File: src/rtl/mem_port_arbiter.sv
// Two-port arbiter for the shared instruction/data memory.
// Port 0 is the CPU datapath and port 1 is the DMA/program loader. A
// three-state FSM hands ownership between them, and a burst limit keeps
// either port from starving the other. The memory address, write data and
// write enable are taken from whichever port currently owns the memory.
module mem_port_arbiter #(
  parameter int ADDR_W       = 32,
  parameter int DATA_W       = 32,
  parameter int MAX_BURST    = 4,
  parameter int CPU_PRIORITY = 1
) (
  input  logic              clock,
  input  logic              resetN,
  // CPU port
  input  logic              cpuReq,
  input  logic              cpuWe,
  input  logic [ADDR_W-1:0] cpuAddr,
  input  logic [DATA_W-1:0] cpuWData,
  output logic              cpuGnt,
  output logic [DATA_W-1:0] cpuRData,
  output logic              cpuRValid,
  output logic              cpuStall,
  // DMA port
  input  logic              dmaReq,
  input  logic              dmaWe,
  input  logic [ADDR_W-1:0] dmaAddr,
  input  logic [DATA_W-1:0] dmaWData,
  output logic              dmaGnt,
  output logic [DATA_W-1:0] dmaRData,
  output logic              dmaRValid,
  // memory side
  output logic [ADDR_W-1:0] memAddr,
  output logic [DATA_W-1:0] memWData,
  output logic              memWE,
  input  logic [DATA_W-1:0] memRData
);

  localparam int CNT_W = $clog2(MAX_BURST + 1);
  localparam logic [CNT_W-1:0] MAX_CNT = CNT_W'(MAX_BURST);

  typedef enum logic [1:0] {
    IDLE    = 2'd0,
    OWN_CPU = 2'd1,
    OWN_DMA = 2'd2
  } state_t;

  state_t            state_q, state_d;
  logic [CNT_W-1:0]  burst_q, burst_d, burst_inc;
  logic              cpu_gnt_q, dma_gnt_q;
  logic [DATA_W-1:0] cpu_rdata_q, dma_rdata_q;
  logic              cpu_rvalid_q, dma_rvalid_q;
  logic              cpu_xfer, dma_xfer;

  // A transfer is a cycle in which the owner is also requesting.
  assign cpu_xfer = cpu_gnt_q & cpuReq;
  assign dma_xfer = dma_gnt_q & dmaReq;

  // The owner drives the memory; IDLE parks the bus at zero. The write
  // enable is also gated by reset so no write lands in a reset cycle.
  always_comb begin
    memAddr  = '0;
    memWData = '0;
    if (cpu_gnt_q) begin
      memAddr  = cpuAddr;
      memWData = cpuWData;
    end else if (dma_gnt_q) begin
      memAddr  = dmaAddr;
      memWData = dmaWData;
    end
  end

  assign memWE = resetN & ((cpu_xfer & cpuWe) | (dma_xfer & dmaWe));

  // Next-state and burst-count logic; the count restarts on every ownership change.
  always_comb begin
    state_d   = state_q;
    burst_inc = (burst_q == MAX_CNT) ? MAX_CNT : burst_q + 1'b1;
    burst_d   = burst_q;
    case (state_q)
      IDLE: begin
        if (cpuReq && (!dmaReq || (CPU_PRIORITY != 0))) state_d = OWN_CPU;
        else if (dmaReq)                                state_d = OWN_DMA;
      end
      OWN_CPU: begin
        if (!cpuReq) begin
          state_d = dmaReq ? OWN_DMA : IDLE;
        end else begin
          burst_d = burst_inc;
          if ((burst_inc == MAX_CNT) && dmaReq) state_d = OWN_DMA;
        end
      end
      OWN_DMA: begin
        if (!dmaReq) begin
          state_d = cpuReq ? OWN_CPU : IDLE;
        end else begin
          burst_d = burst_inc;
          if ((burst_inc == MAX_CNT) && cpuReq) state_d = OWN_CPU;
        end
      end
      default: state_d = IDLE;
    endcase
    if (state_d != state_q) burst_d = '0;
  end

  // FSM state, registered grants and read-data capture for both ports.
  always_ff @(posedge clock) begin
    if (!resetN) begin
      state_q      <= IDLE;
      burst_q      <= '0;
      cpu_gnt_q    <= 1'b0;
      dma_gnt_q    <= 1'b0;
      cpu_rdata_q  <= '0;
      dma_rdata_q  <= '0;
      cpu_rvalid_q <= 1'b0;
      dma_rvalid_q <= 1'b0;
    end else begin
      state_q      <= state_d;
      burst_q      <= burst_d;
      cpu_gnt_q    <= (state_d == OWN_CPU);
      dma_gnt_q    <= (state_d == OWN_DMA);
      cpu_rvalid_q <= cpu_xfer & ~cpuWe;
      dma_rvalid_q <= dma_xfer & ~dmaWe;
      if (cpu_xfer && !cpuWe) cpu_rdata_q <= memRData;
      if (dma_xfer && !dmaWe) dma_rdata_q <= memRData;
    end
  end

  assign cpuGnt    = cpu_gnt_q;
  assign dmaGnt    = dma_gnt_q;
  assign cpuRData  = cpu_rdata_q;
  assign dmaRData  = dma_rdata_q;
  assign cpuRValid = cpu_rvalid_q;
  assign dmaRValid = dma_rvalid_q;
  assign cpuStall  = cpuReq & ~cpu_gnt_q;

endmodule

File: config.mk
export PLATFORM = ihp-sg13g2
export DESIGN_NAME = mem_port_arbiter
export DESIGN_NICKNAME = d
export VERILOG_FILES = /design/src/rtl/mem_port_arbiter.sv
export SDC_FILE = /design/constraint.sdc
export NUM_CORES = 1
export LEC_CHECK = 0
export ABC_AREA = 1
export BUFFER_PORTS_ARGS = -buffer_cell sg13g2_buf_2
export CAP_MARGIN = 20
export CORE_MARGIN = 18
export CORE_UTILIZATION = 40
export DETAILED_ROUTE_END_ITERATION = 7
export GPL_ROUTABILITY_DRIVEN = 0
export PLACE_DENSITY = 0.83
export RECOVER_POWER = 50
export SLEW_MARGIN = 20
export SYNTH_ARGS = -nofsm -noshare
export SYNTH_HDL_FRONTEND = slang
export SYNTH_SLANG_ARGS = --single-unit
export TNS_END_PERCENT = 10
File: constraint.sdc
create_clock -name clock -period 1.1 [get_ports clock]
set_clock_uncertainty 0.15 [all_clocks]
set_input_delay 0.11 -clock clock [delete_from_list [all_inputs] [get_ports clock]]
set_output_delay 0.11 -clock clock [all_outputs]
set_load 0.005 [all_outputs]
File: ihp-sg13g2_excerpts/config.mk
# Excerpt of ihp-sg13g2/config.mk
# The design's config.mk overrides what is set with ?=.
export DONT_USE_CELLS += \
sg13g2_lgcp_1 \
sg13g2_sighold \
sg13g2_slgcp_1 \
sg13g2_dfrbp_2
export CORE_MARGIN ?= 17.5
export PLACE_DENSITY ?= 0.65
export MIN_ROUTING_LAYER    ?= Metal2
export MAX_ROUTING_LAYER    ?= Metal5
File: ihp-sg13g2_excerpts/tech.lef
# Excerpt of ihp-sg13g2/lef/sg13g2_tech.lef
LAYER Metal2
  TYPE ROUTING ;
  DIRECTION VERTICAL ;
  PITCH 0.48 ;
  WIDTH 0.20 ;
END Metal2
LAYER Metal3
  TYPE ROUTING ;
  DIRECTION HORIZONTAL ;
  PITCH 0.42 ;
  WIDTH 0.20 ;
END Metal3
LAYER Metal4
  TYPE ROUTING ;
  DIRECTION VERTICAL ;
  PITCH 0.48 ;
  WIDTH 0.20 ;
END Metal4
LAYER Metal5
  TYPE ROUTING ;
  DIRECTION HORIZONTAL ;
  PITCH 0.42 ;
  WIDTH 0.20 ;
END Metal5
# Excerpt of ihp-sg13g2/lef/sg13g2_stdcell.lef
SITE CoreSite
  CLASS CORE ;
  SIZE 0.48 BY 3.78 ;
END CoreSite
File: ihp-sg13g2_excerpts/setRC.tcl
# Excerpt of ihp-sg13g2/setRC.tcl
# Resistance in kohm and capacitance in pF, per um of wire. Final timing uses extracted values instead.
set_layer_rc -layer Metal2 -resistance 2.53519E-03 -capacitance 1.69121E-04
set_layer_rc -layer Metal3 -resistance 1.54329E-03 -capacitance 1.82832E-04
set_layer_rc -layer Metal4 -resistance 6.31424E-04 -capacitance 1.66454E-04
set_layer_rc -layer Metal5 -resistance 6.84051E-04 -capacitance 8.57431E-05
set_wire_rc -signal -resistance 2.07259E-03 -capacitance 1.73072E-04
set_wire_rc -clock -resistance 2.48603E-03 -capacitance 1.44812E-04
File: ihp-sg13g2_excerpts/cells.lib
/* An excerpt, not the whole library; the values are those that the flow read. Cells: for some kinds
   of gate, the type with the most total area after synthesis (run 1). Some cells of the worst setup
   path after layout (run 1) are included. Delay tables are given for some arcs of that path, cut to
   the rows and columns near its slews and loads. Other cells, attributes and tables are omitted. */
/* ihp-sg13g2/lib/sg13g2_stdcell_typ_1p20V_25C.lib */
library (sg13g2_stdcell_typ_1p20V_25C) {
  delay_model : table_lookup;
  capacitive_load_unit (1,pf);
  leakage_power_unit : "1pW";
  time_unit : "1ns";
  voltage_unit : "1V";
  input_threshold_pct_fall : 50;
  input_threshold_pct_rise : 50;
  nom_temperature : 25;
  nom_voltage : 1.2;
  output_threshold_pct_fall : 50;
  output_threshold_pct_rise : 50;
  slew_lower_threshold_pct_fall : 20;
  slew_lower_threshold_pct_rise : 20;
  slew_upper_threshold_pct_fall : 80;
  slew_upper_threshold_pct_rise : 80;
  operating_conditions (sg13g2_stdcell_typ_1p20V_25C) {
    process : 1;
    temperature : 25;
    voltage : 1.2;
  }
  lu_table_template (TIMING_DELAY_7x7ds1) {
    variable_1 : input_net_transition;
    variable_2 : total_output_net_capacitance;
  }
  cell (sg13g2_a21oi_1) {
    area : 9.072;
    cell_leakage_power : 114.477;
    pin (Y) {
      direction : "output";
      function : "!((A1*A2)+B1)";
    }
    pin (A1) {
      direction : "input";
      capacitance : 0.00301392;
    }
    pin (A2) {
      direction : "input";
      capacitance : 0.00304949;
    }
    pin (B1) {
      direction : "input";
      capacitance : 0.00287829;
    }
  }
  cell (sg13g2_buf_8) {
    area : 23.5872;
    pin (X) {
      direction : "output";
      function : "A";
      timing () {
        related_pin : "A";
        timing_sense : positive_unate;
        timing_type : combinational;
        cell_fall (TIMING_DELAY_7x7ds1) {
          index_1 ("0.0966, 0.174");
          index_2 ("0.001, 0.1872");
          values ( \
            "0.100198, 0.166951", \
            "0.124937, 0.193854" \
          );
        }
      }
    }
    pin (A) {
      direction : "input";
      capacitance : 0.00856578;
    }
  }
  cell (sg13g2_dfrbpq_1) {
    area : 48.9888;
    cell_leakage_power : 510.516;
    pin (Q) {
      direction : "output";
      function : "IQ";
    }
    pin (CLK) {
      direction : "input";
      capacitance : 0.00276968;
    }
    pin (D) {
      direction : "input";
      capacitance : 0.00141962;
    }
    pin (RESET_B) {
      direction : "input";
      capacitance : 0.00508666;
    }
    ff (IQ,IQN) {
      clear : "RESET_B'";
      clocked_on : "CLK";
      next_state : "D";
    }
  }
  cell (sg13g2_dfrbpq_2) {
    area : 50.8032;
    pin (Q) {
      direction : "output";
      function : "IQ";
      timing () {
        related_pin : "CLK";
        timing_sense : non_unate;
        timing_type : rising_edge;
        cell_fall (TIMING_DELAY_7x7ds1) {
          index_1 ("0.0186, 0.0966, 0.174");
          index_2 ("0.001, 0.0468, 0.078");
          values ( \
            "0.166796, 0.229169, 0.264228", \
            "0.204373, 0.266674, 0.301771", \
            "0.229688, 0.291984, 0.327085" \
          );
        }
      }
    }
    pin (CLK) {
      direction : "input";
      capacitance : 0.00277906;
    }
    pin (D) {
      direction : "input";
      capacitance : 0.00142328;
    }
    pin (RESET_B) {
      direction : "input";
      capacitance : 0.00513072;
    }
    ff (IQ,IQN) {
      clear : "RESET_B'";
      clocked_on : "CLK";
      next_state : "D";
    }
  }
  cell (sg13g2_inv_1) {
    area : 5.4432;
    cell_leakage_power : 63.0032;
    pin (Y) {
      direction : "output";
      function : "!(A)";
    }
    pin (A) {
      direction : "input";
      capacitance : 0.00286745;
    }
  }
  cell (sg13g2_inv_4) {
    area : 10.8864;
    pin (Y) {
      direction : "output";
      function : "!(A)";
      timing () {
        related_pin : "A";
        timing_sense : negative_unate;
        timing_type : combinational;
        cell_rise (TIMING_DELAY_7x7ds1) {
          index_1 ("0.0186, 0.0966");
          index_2 ("0.001, 0.0936, 0.156");
          values ( \
            "0.01671, 0.0844096, 0.127816", \
            "0.031066, 0.126824, 0.17191" \
          );
        }
      }
    }
    pin (A) {
      direction : "input";
      capacitance : 0.0112211;
    }
  }
  cell (sg13g2_nand2_1) {
    area : 7.2576;
    cell_leakage_power : 81.2456;
    pin (Y) {
      direction : "output";
      function : "!(A*B)";
    }
    pin (A) {
      direction : "input";
      capacitance : 0.00288593;
    }
    pin (B) {
      direction : "input";
      capacitance : 0.00297812;
    }
  }
  cell (sg13g2_o21ai_1) {
    area : 9.072;
    cell_leakage_power : 126.64;
    pin (Y) {
      direction : "output";
      function : "!((A1+A2)*B1)";
      timing () {
        related_pin : "A2";
        timing_sense : negative_unate;
        timing_type : combinational;
        cell_rise (TIMING_DELAY_7x7ds1) {
          index_1 ("0.0186, 0.0966");
          index_2 ("0.001, 0.0234");
          values ( \
            "0.0584838, 0.216364", \
            "0.0878974, 0.251992" \
          );
        }
      }
    }
    pin (A1) {
      direction : "input";
      capacitance : 0.00337155;
    }
    pin (A2) {
      direction : "input";
      capacitance : 0.0033406;
    }
    pin (B1) {
      direction : "input";
      capacitance : 0.00320963;
    }
  }
}
* Word-level counts from Yosys, hierarchy flattened
Index checks and enable logic that the tools add are counted.
** Storage, ports and cells
- Output and inout port bits :: 134
- Bits of input ports :: 166
- Bits in registers :: 73
** Operators by class
- Muxes and demuxes :: 17
- Bitwise operators :: 13
- Equality and inequality tests :: 9
- Reduce and logical (&&, ||, !) cells :: 10
- Add/sub/neg operators :: 1
** Operators with widths (count)
- 32-bit two-way mux :: 4
- 2-bit two-way mux :: 7
- 3-bit two-way mux :: 3
- 1-bit AND :: 8
- 3-bit == test (second input constant) :: 2
- 2-bit one-hot mux with 3 select lines :: 1
- 3-bit one-hot mux with 2 select lines :: 1
- 2-bit by 1-bit == test with 1-bit output (second input constant) :: 2
- 2-bit == test (second input constant) :: 2
- 1-bit logical AND :: 4
- 2-bit != test (second input constant) :: 2
- 1-bit NOT :: 4
- 3-bit by 1-bit adder with 3-bit output (second input constant) :: 1
- 3-bit AND reduction :: 1
- 1-bit logical NOT :: 2
- 2-bit logical NOT :: 1
- 2-bit != test :: 1
- 2-bit nonzero test :: 1
- 2-bit OR reduction :: 1
- 1-bit two-way mux :: 1
- 1-bit OR :: 1

* Depth between registers and ports, before layout
Gate-level depths: netlist (run 1).
- Word-level depth :: 9
- Depth in mapped cells :: 9
- Gate-level depth less buffers :: 9

* Worst setup path before layout (run 1)
OpenSTA, ideal clock, no wires.
- Kind :: register -> register
- Start point :: register state_q[1] (netlist name)
- End point :: register dma_rdata_q[0] (netlist: dmaRData[0])
- Required time :: 0.827 ns
- Arrival time :: 0.791 ns
- Setup slack :: 0.036 ns
- Stages on the path, launching flop included :: 9
- Library setup time :: 0.123 ns
- Clock period less this slack :: 1.064 ns
- Path through :: dfrbpq_1 buf_8 nand2_2 or2_1 buf_1 buf_8 buf_4 o21ai_1 a21oi_1
** RTL lines
- end signal: assignment :: RTL line 124 : if (dma_xfer && !dmaWe) dma_rdata_q <= memRData;
- end: declaration :: RTL line 50 : logic [DATA_W-1:0] cpu_rdata_q, dma_rdata_q;

* Cells and area after synthesis (run 1), for the excerpt's cell types
** Instances and area
- dfrbpq_1 :: count 71, total area 3478.2 um2
- o21ai_1 :: count 129, total area 1170.3 um2
- inv_1 :: count 133, total area 723.9 um2
- a21oi_1 :: count 68, total area 616.9 um2
- nand2_1 :: count 73, total area 529.8 um2
- buf_8 :: count 2, total area 47.2 um2
- inv_4 :: count 1, total area 10.9 um2
- types not in the excerpt (17) :: count 77, total area 745.7 um2
- total :: count 554, total area 7322.9 um2

* Worst setup path after layout (run 1), arc by arc
With extracted wires. A load is pins plus wire; the timer also models wire resistance, so a delay can differ from the table's value at that load.
** Launch
- Kind :: register -> output
- Launch clock arrival :: 0.3235 ns
** Arc by arc
- dfrbpq_2 :: pins CLK to Q, transitions rise to fall, wire delay to the input 0.0000 ns, input slew 0.0341 ns, load 0.0256 pF, arc delay 0.2076 ns, output arrival 0.5311 ns
- inv_4 :: pins A to Y, transitions fall to rise, wire delay to the input 0.0004 ns, input slew 0.0518 ns, load 0.0114 pF, arc delay 0.0318 ns, output arrival 0.5633 ns
- nand2_2 :: pins B to Y, transitions rise to fall, wire delay to the input 0.0001 ns, input slew 0.0246 ns, load 0.0289 pF, arc delay 0.0966 ns, output arrival 0.6600 ns
- buf_8 :: pins A to X, transitions fall to fall, wire delay to the input 0.0002 ns, input slew 0.1009 ns, load 0.0490 pF, arc delay 0.1185 ns, output arrival 0.7787 ns
- buf_2 :: pins A to X, transitions fall to fall, wire delay to the input 0.0005 ns, input slew 0.0350 ns, load 0.0149 pF, arc delay 0.0874 ns, output arrival 0.8665 ns
- o21ai_1 :: pins A2 to Y, transitions fall to rise, wire delay to the input 0.0001 ns, input slew 0.0352 ns, load 0.0057 pF, arc delay 0.0979 ns, output arrival 0.9645 ns
- buf_2 :: pins A to X, transitions rise to rise, wire delay to the input 0.0001 ns, input slew 0.0912 ns, load 0.0123 pF, arc delay 0.1084 ns, output arrival 1.0730 ns
** At the end point
- Arrival time :: 1.0732 ns
- Required time :: 0.8400 ns
- Setup slack :: -0.2332 ns

==> flow_metrics.py, run 1 <==
metrics = {
    "setup_path": {
        "worstPathMaxFanout": 6,
        "start_kind": "flip-flop",
        "cp.arrival_ns": 1.07,
        "cp-startpoint": "state_q[0]$_SDFF_PN0_",
        "crit_type": "reg -> out",
        "r2r-start": "state_q[0]$_SDFF_PN0_",
        "end_kind": "primary output",
        "crit_required_ns": 0.84,
    },
    "floorplanning": {
        "die_x_um": 171.3,
        "core_area_mm2": 0.01784,
        "die_h_um": 171.3,
        "initial_core_util_pct": 41.04,
        "die_area_mm2": 0.02935,
        "nWellTaps": 0,
        "fp-row-count": 35,
        "io_pins": 300,
    },
    "route": {
        "drt_pre_antenna_iters": 4,
        "viasPerCell": 4.847,
        "ant_nets": 0,
        "drt-initial-drc-count": 272,
        "vias": 4958,
        "drc": 0,
        "wl_per_cell_um": 23.80,
        "drt-total-wl_mm": 24.35,
    },
    "pwr": {
        "switchingPower_w": 0.001180,
        "p_leak_nw": 451.9,
        "power_frac_clock_pct": 28.9,
        "seqPwrFrac_pct": 56.5,
        "swShare_pct": 18.44,
        "power_per_cell_area_mw_per_mm2": 526.1,
        "ir_worst_vdd_mv": 7.842,
        "p_comb_share_pct": 14.6,
        "intPower_w": 0.005217,
    },
    "run_status": {
        "status": "complete, but fails checks",
        "violations": "negative hold slack, max-fanout violations, negative setup slack",
    },
    "timing": {
        "setup-violations-final": 93,
        "slew_viol_final": 0,
        "hold_slack_ns": -0.02346,
        "tightestPinTransition_ns": 0.1849,
        "relSlewSlack_pct": 92.63,
        "rsz0062_at_grt": "true",
        "fanout_violations": 1,
        "fmax_ghz": 0.7501,
        "period_minus_slack_ns": 1.333,
        "setup_ws_ns": -0.2332,
        "hold_violations": 1,
        "period_share_pct": 121.2,
    },
    "synthesis": {
        "yosysWarnings": 1,
        "synth_top_cell_by_area": "dfrbpq_1",
        "ys_top_cells_by_count": "133 x inv_1, 129 x o21ai_1, 73 x nand2_1",
        "yosys.area.top_type_share_pct": 47.50,
        "synth.distinct_cells": 24,
        "netlist_instances": 554,
        "synth_most_common_cell": "inv_1",
        "yosys_register_bits": 71,
        "yosysSeqAreaShare_pct": 47.50,
        "synthesis.area_mm2": 0.007323,
        "synth_ff_type": "dfrbpq_1",
        "avgSynthCellArea_um2": 13.22,
        "netlist_top_cells_area": "dfrbpq_1 47%, o21ai_1 16%, inv_1 9.9%",
    },
    "global_route": {
        "grt_max_degree": 17,
        "grtUsagemetal2_pct": 26.95,
        "grt_use_metal3_pct": 17.81,
        "grt_use_total_pct": 10.95,
        "grt_antenna_before_repair": 0,
        "gr-usage-metal4_pct": 0,
        "grt_pass1_wl_mm": 35.57,
        "grt-ovfl-total": 0,
        "first_global_vias": 4976,
        "grt_busiest_layer": "Metal2",
    },
    "cts": {
        "root_buffer": "buf_4",
        "cts_tree": "done",
        "clkSinkCount": 71,
        "clk_latency_ns": 0.32,
        "clk_path_buf_depth": 2,
        "cts.htree.levels": 4,
        "cts_buffers": 17,
        "clk_pin_slew_ns": 0.03,
    },
    "final_layout": {
        "drive_gt1_share_pct": 33.82,
        "syn2layout_area_growth_pct": 66.03,
        "nFillCells": 901,
        "final_net_count": 1182,
        "insertedDiodeCount": 0,
    },
    "placed_design": {
        "dpl.hpwl_mm": 19.66,
        "io_buffer_count": 299,
        "place_ws_ns": -0.01433,
    },
    "hold_path": {
        "hold_class": "in -> reg",
        "hold_start": "cpuWe",
    },
    "run": {
        "max_cap_viol_count": 0,
    },
}
==> layout make-up <==
type | count | area (um2) | area share (%)
tie cells | 71 | 515.3 | 4.238
clock inverters | 9 | 48.99 | 0.4029
flip-flops and latches | 71 | 3484 | 28.65
multi-input cells | 308 | 2714 | 22.32
repair buffers | 413 | 4262 | 35.05
inverters | 134 | 742.1 | 6.104
clock buffers | 17 | 391.9 | 3.223
==> routing by layer <==
layer,share of wire [%],routed length (um)
Metal2,52,12610
Metal3,46,11230
Metal4,2.1,518
Metal5,0,0
==> state kept, by name, summed over array words and instances, names as in the netlist <==
signal,flops
burst_q,3
cpuRData,32
cpuRValid,1
dmaRData,32
dmaRValid,1
state_q,2
==> metrics by stage <==
stage	power, W	setup TNS (ns)	utilization [%]	cell area (um2)	cells
floorplan	0.003945	0	-	7831	624
global placement	0.004410	-0.003903	60.85	10860	953
detailed placement	0.004428	-0.06354	60.85	10860	953
CTS	0.006415	-14.75	67.96	12130	1019
global route	0.006634	-22.33	68.13	12160	1023
finish	0.006397	-14.37	68.13	12160	1023
==> final timing paths <==
| kind | to | slack (ns) | depth (start not counted) |
|---|---|---|---|
| worst max-delay path | memWData[28] | -0.23 | 6 |
| worst min-delay path | cpuRData[22]$_SDFFE_PN0P_ | -0.02 | 4 |
| worst max register to register | cpuRData[3]$_SDFFE_PN0P_ | -0.15 | 7 |
| worst min register to register | dmaRData[5]$_SDFFE_PN0P_ | 0.13 | 2 |
==> kinds of logic after synthesis <==
group                     synth area share [%]
AOI/OAI and AO/OA                        24.78
buffers and inverters                    15.44
and+or+nand+nor                          11.79
DFF                                      47.50
xor gates and xnor gates                0.3964
other                                  0.09911
==> placed cells by master (no fill, tap or decap), drive strengths merged <==
cell	count
buf	395
inv	143
o21ai	129
nand2	80
tiehi	71
dfrbpq	71
a21oi	69
dlygate4sd3	35
nand3	10
nor2	8
nor2b	4
nand2b	2
xnor2	2
or2	1
nand4	1
a21o	1
nand3b	1
==> critical path, cell delays in order, from the launching register on <==
cell	delay (ns)
dfrbpq_2	0.21
inv_4	0.03
nand2_2	0.10
buf_8	0.12
buf_2	0.09
o21ai_1	0.10
buf_2	0.11
==> power by group through the flow <==
stage                     combinational (W)  sequential (W)  clock [W]
after floorplan                    0.000300         0.00365          0
after global placement             0.000765         0.00364          0
after detailed placement           0.000779         0.00365          0
after CTS                          0.000909         0.00361    0.00189
after global routing                0.00102         0.00362    0.00200
final                              0.000934         0.00362    0.00185
==> repair_timing <==
| action | 4_1_cts | 5_1_grt |
|---|---|---|
| setup buffers | 6 | 2 |
| pin swaps | 6 | 4 |
| hold buffers | 34 | 2 |
| endpoints found under the setup margin | 76 | 122 |
| endpoints found under the hold margin | 71 | 7 |
| gates resized for setup | 35 | 13 |
(Power assumes the default switching activity.)
==> inputs of run 2 (changes only) <==
Settings changed: CELL_PAD_IN_SITES_DETAIL_PLACEMENT set to 1, CELL_PAD_IN_SITES_GLOBAL_PLACEMENT set to 2, CORE_UTILIZATION 40 to 22, PLACE_DENSITY 0.83 to 0.84.
==> run 2 against run 1 <==
  * The run still ends with negative hold slack, max-fanout violations, negative setup slack unresolved
  * Cell count grew 1.2%
  * Worst setup slack lost 0.022 ns
  * Sequential power is essentially flat
  * Cell area grew 4.7%
  * Wire length grew 11%
  * Critical path depth grew 7
  * Critical endpoint is now burst_q[0]$_SDFFE_PP0P_
  * Largest power group unchanged
==> flow_metrics.py, run 2 (synthesized netlist as in run 1, its figures left out) <==
metrics = {
    "global_route": {
        "grt_max_degree": 17,
        "grt_antenna_before_repair": 0,
        "grt_use_total_pct": 7.330,
        "grt_pass1_wl_mm": 39.34,
        "grt-ovfl-total": 0,
        "first_global_vias": 5301,
    },
    "timing": {
        "rsz0062_at_grt": "true",
        "period_share_pct": 123.2,
        "fanout_violations": 1,
        "tightestPinTransition_ns": 0.2161,
        "hold_violations": 1,
        "period_minus_slack_ns": 1.356,
        "hold_slack_ns": -0.0005180,
        "relSlewSlack_pct": 91.38,
        "setup_ws_ns": -0.2555,
        "slew_viol_final": 0,
        "setup-violations-final": 99,
        "fmax_ghz": 0.7377,
    },
    "run": {
        "max_cap_viol_count": 0,
    },
    "route": {
        "viasPerCell": 4.671,
        "ant_nets": 0,
        "vias": 4834,
        "wl_metal2_mm": 14.35,
        "wl_metal3_mm": 12.44,
        "wl_metal4_um": 128,
        "drt-initial-drc-count": 177,
        "drc": 0,
        "wl_per_cell_um": 26.01,
        "drt-total-wl_mm": 26.92,
        "drt_pre_antenna_iters": 4,
    },
    "hold_path": {
        "hold_class": "in -> reg",
    },
    "floorplanning": {
        "die_h_um": 218.4,
        "fp-row-count": 48,
        "nWellTaps": 0,
        "initial_core_util_pct": 22.19,
        "die_area_mm2": 0.04772,
        "core_area_mm2": 0.03301,
        "io_pins": 300,
        "die_x_um": 218.4,
    },
    "cts": {
        "clk_path_buf_depth": 2,
        "root_buffer": "buf_8",
        "clkSinkCount": 71,
        "cts_buffers": 17,
        "clk_pin_slew_ns": 0.03,
        "cts.htree.levels": 4,
        "cts_tree": "done",
        "clk_latency_ns": 0.29,
    },
    "pwr": {
        "p_leak_nw": 1257,
        "ir_worst_vdd_mv": 7.960,
        "power_per_cell_area_mw_per_mm2": 607.6,
    },
    "run_status": {
        "violations": "negative hold slack, max-fanout violations, negative setup slack",
        "status": "complete, but fails checks",
    },
    "setup_path": {
        "crit_type": "reg -> reg",
        "cp_num_buf_inv": 9,
        "cp.arrival_ns": 1.38,
        "start_kind": "flip-flop",
        "crit_path_top_delay_cell": "dfrbpq_2",
        "max_stage_delay_ns": 0.21,
        "crit_family": "buffers and inverters",
        "crit_chain": "inv_2 -> buf_1 -> buf_1 -> buf_1 -> buf_1 -> buf_1 -> buf_1 -> buf_1 -> buf_1 -> nand3_1 -> nand2_1 -> nand2_2 -> nor2b_2",
        "crit_required_ns": 1.12,
        "end_kind": "flip-flop",
        "crit_top_cell": "buf_1",
        "worstPathMaxFanout": 4,
    },
    "final_layout": {
        "syn2layout_area_growth_pct": 73.86,
        "final_net_count": 1194,
        "insertedDiodeCount": 0,
        "drive_gt1_share_pct": 34.20,
        "nFillCells": 2499,
        "instances_no_fill": 1035,
        "multi_input_area_mm2": 0.002729,
        "ff_latch_area_mm2": 0.003482,
        "final_common_cell": "buf_2",
        "final_cell_mix": "275 x buf_2, 141 x inv_1, 129 x o21ai_1",
    },
    "placed_design": {
        "dpl.hpwl_mm": 22.13,
        "dp.cells": 961,
        "io_buffer_count": 299,
    },
}
run 2: cell count changes in the layout (fill, tap and decap cells not counted), sizes merged:
cell,change
buf,+15
dlygate4sd3,-3
run 2: worst paths after layout:
check | cells after the start | slack (ns) | startpoint | endpoint
hold / removal | 4 | -0.0005 | resetN | cpuRData[8]$_SDFFE_PN0P_
setup reg to reg | 13 | -0.26 | state_q[0]$_SDFF_PN0_ | burst_q[0]$_SDFFE_PP0P_
hold reg to reg | 2 | 0.13 | cpuRData[25]$_SDFFE_PN0P_ | cpuRData[25]$_SDFFE_PN0P_
setup / recovery | 13 | -0.26 | state_q[0]$_SDFF_PN0_ | burst_q[0]$_SDFFE_PP0P_
run 2: layout make-up:
class                      instances  area share, %
timing repair buffer             425          35.11
multi-input combinational        308          21.43
clock inverter                     9         0.3848
clock buffer                      17          5.886
inverter                         134          5.786
sequential                        71          27.35
tie                               71          4.047
run 2: timing repair:
action | CTS | global route
hold buffers | 32 | 0
pin swaps | 6 | 11
endpoints found under the setup margin | 114 | 128
setup buffers | 8 | 8
gates resized for setup | 41 | 21
hold endpoints to repair | 64 | 0
run 2: through the flow:
stage	power [W]	util, %	cell area (um2)	setup slack, ns	TNS, ns
floorplan	0.003945	-	7831	0.03560	0
global placement	0.004443	33.04	10910	-0.1000	-4.049
detailed placement	0.004457	33.06	10910	-0.1810	-4.231
CTS	0.007771	38.08	12570	-0.2516	-16.04
global route	0.008009	38.57	12730	-0.3406	-24.76
finish	0.007735	38.57	12730	-0.2555	-15.03
run 2: worst register-to-register path, stage by stage (launching register included):
cell and delay (ns):
dfrbpq_2 0.21, inv_2 0.04, buf_1 0.08, buf_1 0.08, buf_1 0.07, buf_1 0.06, buf_1 0.06, buf_1 0.06
buf_1 0.07, buf_1 0.07, nand3_1 0.07, nand2_1 0.06, nand2_2 0.09, nor2b_2 0.05
run 2: layer usage:
metal / up-vias / part of all wire, % / GRT usage [%]
Metal4: 0 / 0.48 / 0.08335
Metal5: - / 0 / 0
Metal1: 2670 / - / -
Metal3: 18 / 46 / 12.16
Metal2: 2146 / 53 / 17.68
run 2: power by group:
group	total, W	internal [W]	switching (W)
clock network	0.00314	0.00220	0.000941
registers	0.00362	0.00359	0.0000265
logic	0.000974	0.000534	0.000440
total	0.00774	0.00633	0.00141
==> inputs of run 3 (changes only) <==
Settings changed: PLACE_DENSITY 0.84 to not set, PLACE_DENSITY_LB_ADDON set to 0.1.
==> run 3 against run 2 <==
  * Sequential power barely moved
  * Largest power group unchanged
  * Utilization fell by 0.071 points
  * Register-to-register slack better by 0.17 ns
  * Combinational power shrank 1%
  * Global-route usage is 0.69 points higher
  * Die area did not move
  * Clock-buffer cell count did not move
  * Clock power barely moved
  * Critical path depth fell by 6
  * Cell count rose by 0.29%
  * The flow still finishes with violations (negative hold slack, max-fanout violations, negative setup slack)
  * First-iteration DRC count down 12%
==> flow_metrics.py, run 3 (synthesized netlist as in run 1, its figures left out) <==
metrics = {
    "run_status": {
        "status": "complete, but fails checks",
        "violations": "negative hold slack, max-fanout violations, negative setup slack",
    },
    "timing": {
        "slew_viol_final": 0,
        "hold_violations": 1,
        "fmax_ghz": 0.7360,
        "setup_ws_ns": -0.2586,
        "rsz0062_at_grt": "true",
        "setup_tns_ns": -15.36,
        "period_share_pct": 123.5,
        "hold_slack_ns": -0.003533,
        "tightestPinTransition_ns": 0.1905,
        "period_minus_slack_ns": 1.359,
        "fanout_violations": 1,
        "setup-violations-final": 97,
        "relSlewSlack_pct": 92.40,
    },
    "route": {
        "viasPerCell": 4.743,
        "drt-total-wl_mm": 28.85,
        "ant_nets": 0,
        "drc": 0,
        "vias": 4923,
        "wl_per_cell_um": 27.80,
        "drt_pre_antenna_iters": 4,
        "drt-initial-drc-count": 155,
    },
    "hold_path": {
        "hold_start": "resetN",
        "hold_class": "in -> reg",
    },
    "setup_path": {
        "crit_required_ns": 0.84,
        "r2r-start": "state_q[0]$_SDFF_PN0_",
        "start_kind": "flip-flop",
        "worstPathMaxFanout": 8,
        "cp.arrival_ns": 1.10,
        "crit_type": "reg -> out",
        "cp-startpoint": "state_q[0]$_SDFF_PN0_",
        "end_kind": "primary output",
    },
    "placed_design": {
        "dpl.hpwl_mm": 24.49,
        "io_buffer_count": 299,
    },
    "global_route": {
        "grt_max_degree": 17,
        "grt_use_total_pct": 8.018,
        "grt-ovfl-total": 0,
        "first_global_vias": 5620,
        "grt_antenna_before_repair": 0,
        "grt_pass1_wl_mm": 42.23,
    },
    "final_layout": {
        "drive_gt1_share_pct": 33.14,
        "insertedDiodeCount": 0,
        "final_cell_mix": "265 x buf_2, 141 x inv_1, 129 x o21ai_1",
        "nFillCells": 2523,
        "syn2layout_area_growth_pct": 73.54,
        "post-route-util_pct": 38.50,
        "final_common_cell": "buf_2",
        "final_net_count": 1197,
    },
    "cts": {
        "clk_latency_ns": 0.29,
        "cts_tree": "done",
        "clkSinkCount": 71,
        "clk_path_buf_depth": 2,
        "clk_pin_slew_ns": 0.03,
        "root_buffer": "buf_8",
        "cts_buffers": 17,
        "cts.htree.levels": 4,
    },
    "floorplanning": {
        "nWellTaps": 0,
        "die_x_um": 218.4,
        "die_area_mm2": 0.04772,
        "io_pins": 300,
        "die_h_um": 218.4,
        "fp-row-count": 48,
        "core_area_mm2": 0.03301,
        "initial_core_util_pct": 22.19,
    },
    "pwr": {
        "ir_worst_vdd_mv": 8.178,
        "power_per_cell_area_mw_per_mm2": 609.1,
        "p_leak_nw": 1254,
    },
    "run": {
        "max_cap_viol_count": 0,
    },
}
run 3: worst max-delay path: stages (launching register included):
cell and delay (ns):
dfrbpq_2 0.19, inv_2 0.04, nand2_2 0.07, buf_2 0.10, buf_8 0.09, buf_8 0.08
o21ai_1 0.11, buf_2 0.11
run 3: path summary, 6_finish.rpt:
check / end / slack, ns / cells after the start
hold / removal: state_q[0]$_SDFF_PN0_ / -0.004 / 4
setup reg to reg: cpuRData[19]$_SDFFE_PN0P_ / -0.09 / 6
hold reg to reg: dmaRData[10]$_SDFFE_PN0P_ / 0.13 / 2
setup / recovery: memWData[22] / -0.26 / 7
run 3: where the power goes:
part / switching, W / internal (W)
clock: 0.000962 / 0.00220
sequential: 0.0000245 / 0.00359
combinational: 0.000442 / 0.000519
run 3: final cells by class:
| cell class | count | area, um2 | area share (%) |
|---|---|---|---|
| Inverter | 134 | 736.6 | 5.797 |
| Multi-Input combinational cell | 308 | 2716 | 21.37 |
| Timing Repair Buffer | 428 | 4458 | 35.08 |
| Clock inverter | 9 | 48.99 | 0.3855 |
| Clock buffer | 17 | 749.3 | 5.897 |
| Sequential cell | 71 | 3484 | 27.41 |
| Tie cell | 71 | 515.3 | 4.055 |
run 3: timing repair:
action / in CTS / in global routing
hold buffers: 34 / 0
gates resized for setup: 33 / 15
pin swaps: 6 / 4
hold endpoints to repair: 64 / 0
endpoints found under the setup margin: 102 / 108
setup buffers: 3 / 2
run 3: routing by layer:
layer   track usage [%]  routed length [um]
Metal4                0                 207
Metal5                0                   0
Metal2            18.89               14790
Metal3            13.71               13860
run 3: per-stage QoR:
stage	cell area, um2	worst slack (ns)	hold slack, ns	power, W	std cells
3_5_place_dp	11170	-0.1955	0.1290	0.004499	973
6_report	12710	-0.2586	-0.003533	0.007741	1038
3_3_place_gp	11160	-0.1359	0.1258	0.004485	972
2_1_floorplan	7831	0.03560	0.09752	0.003945	624
5_1_grt	12710	-0.3574	0.02046	0.008054	1038
4_1_cts	12680	-0.2621	0.01335	0.007818	1036
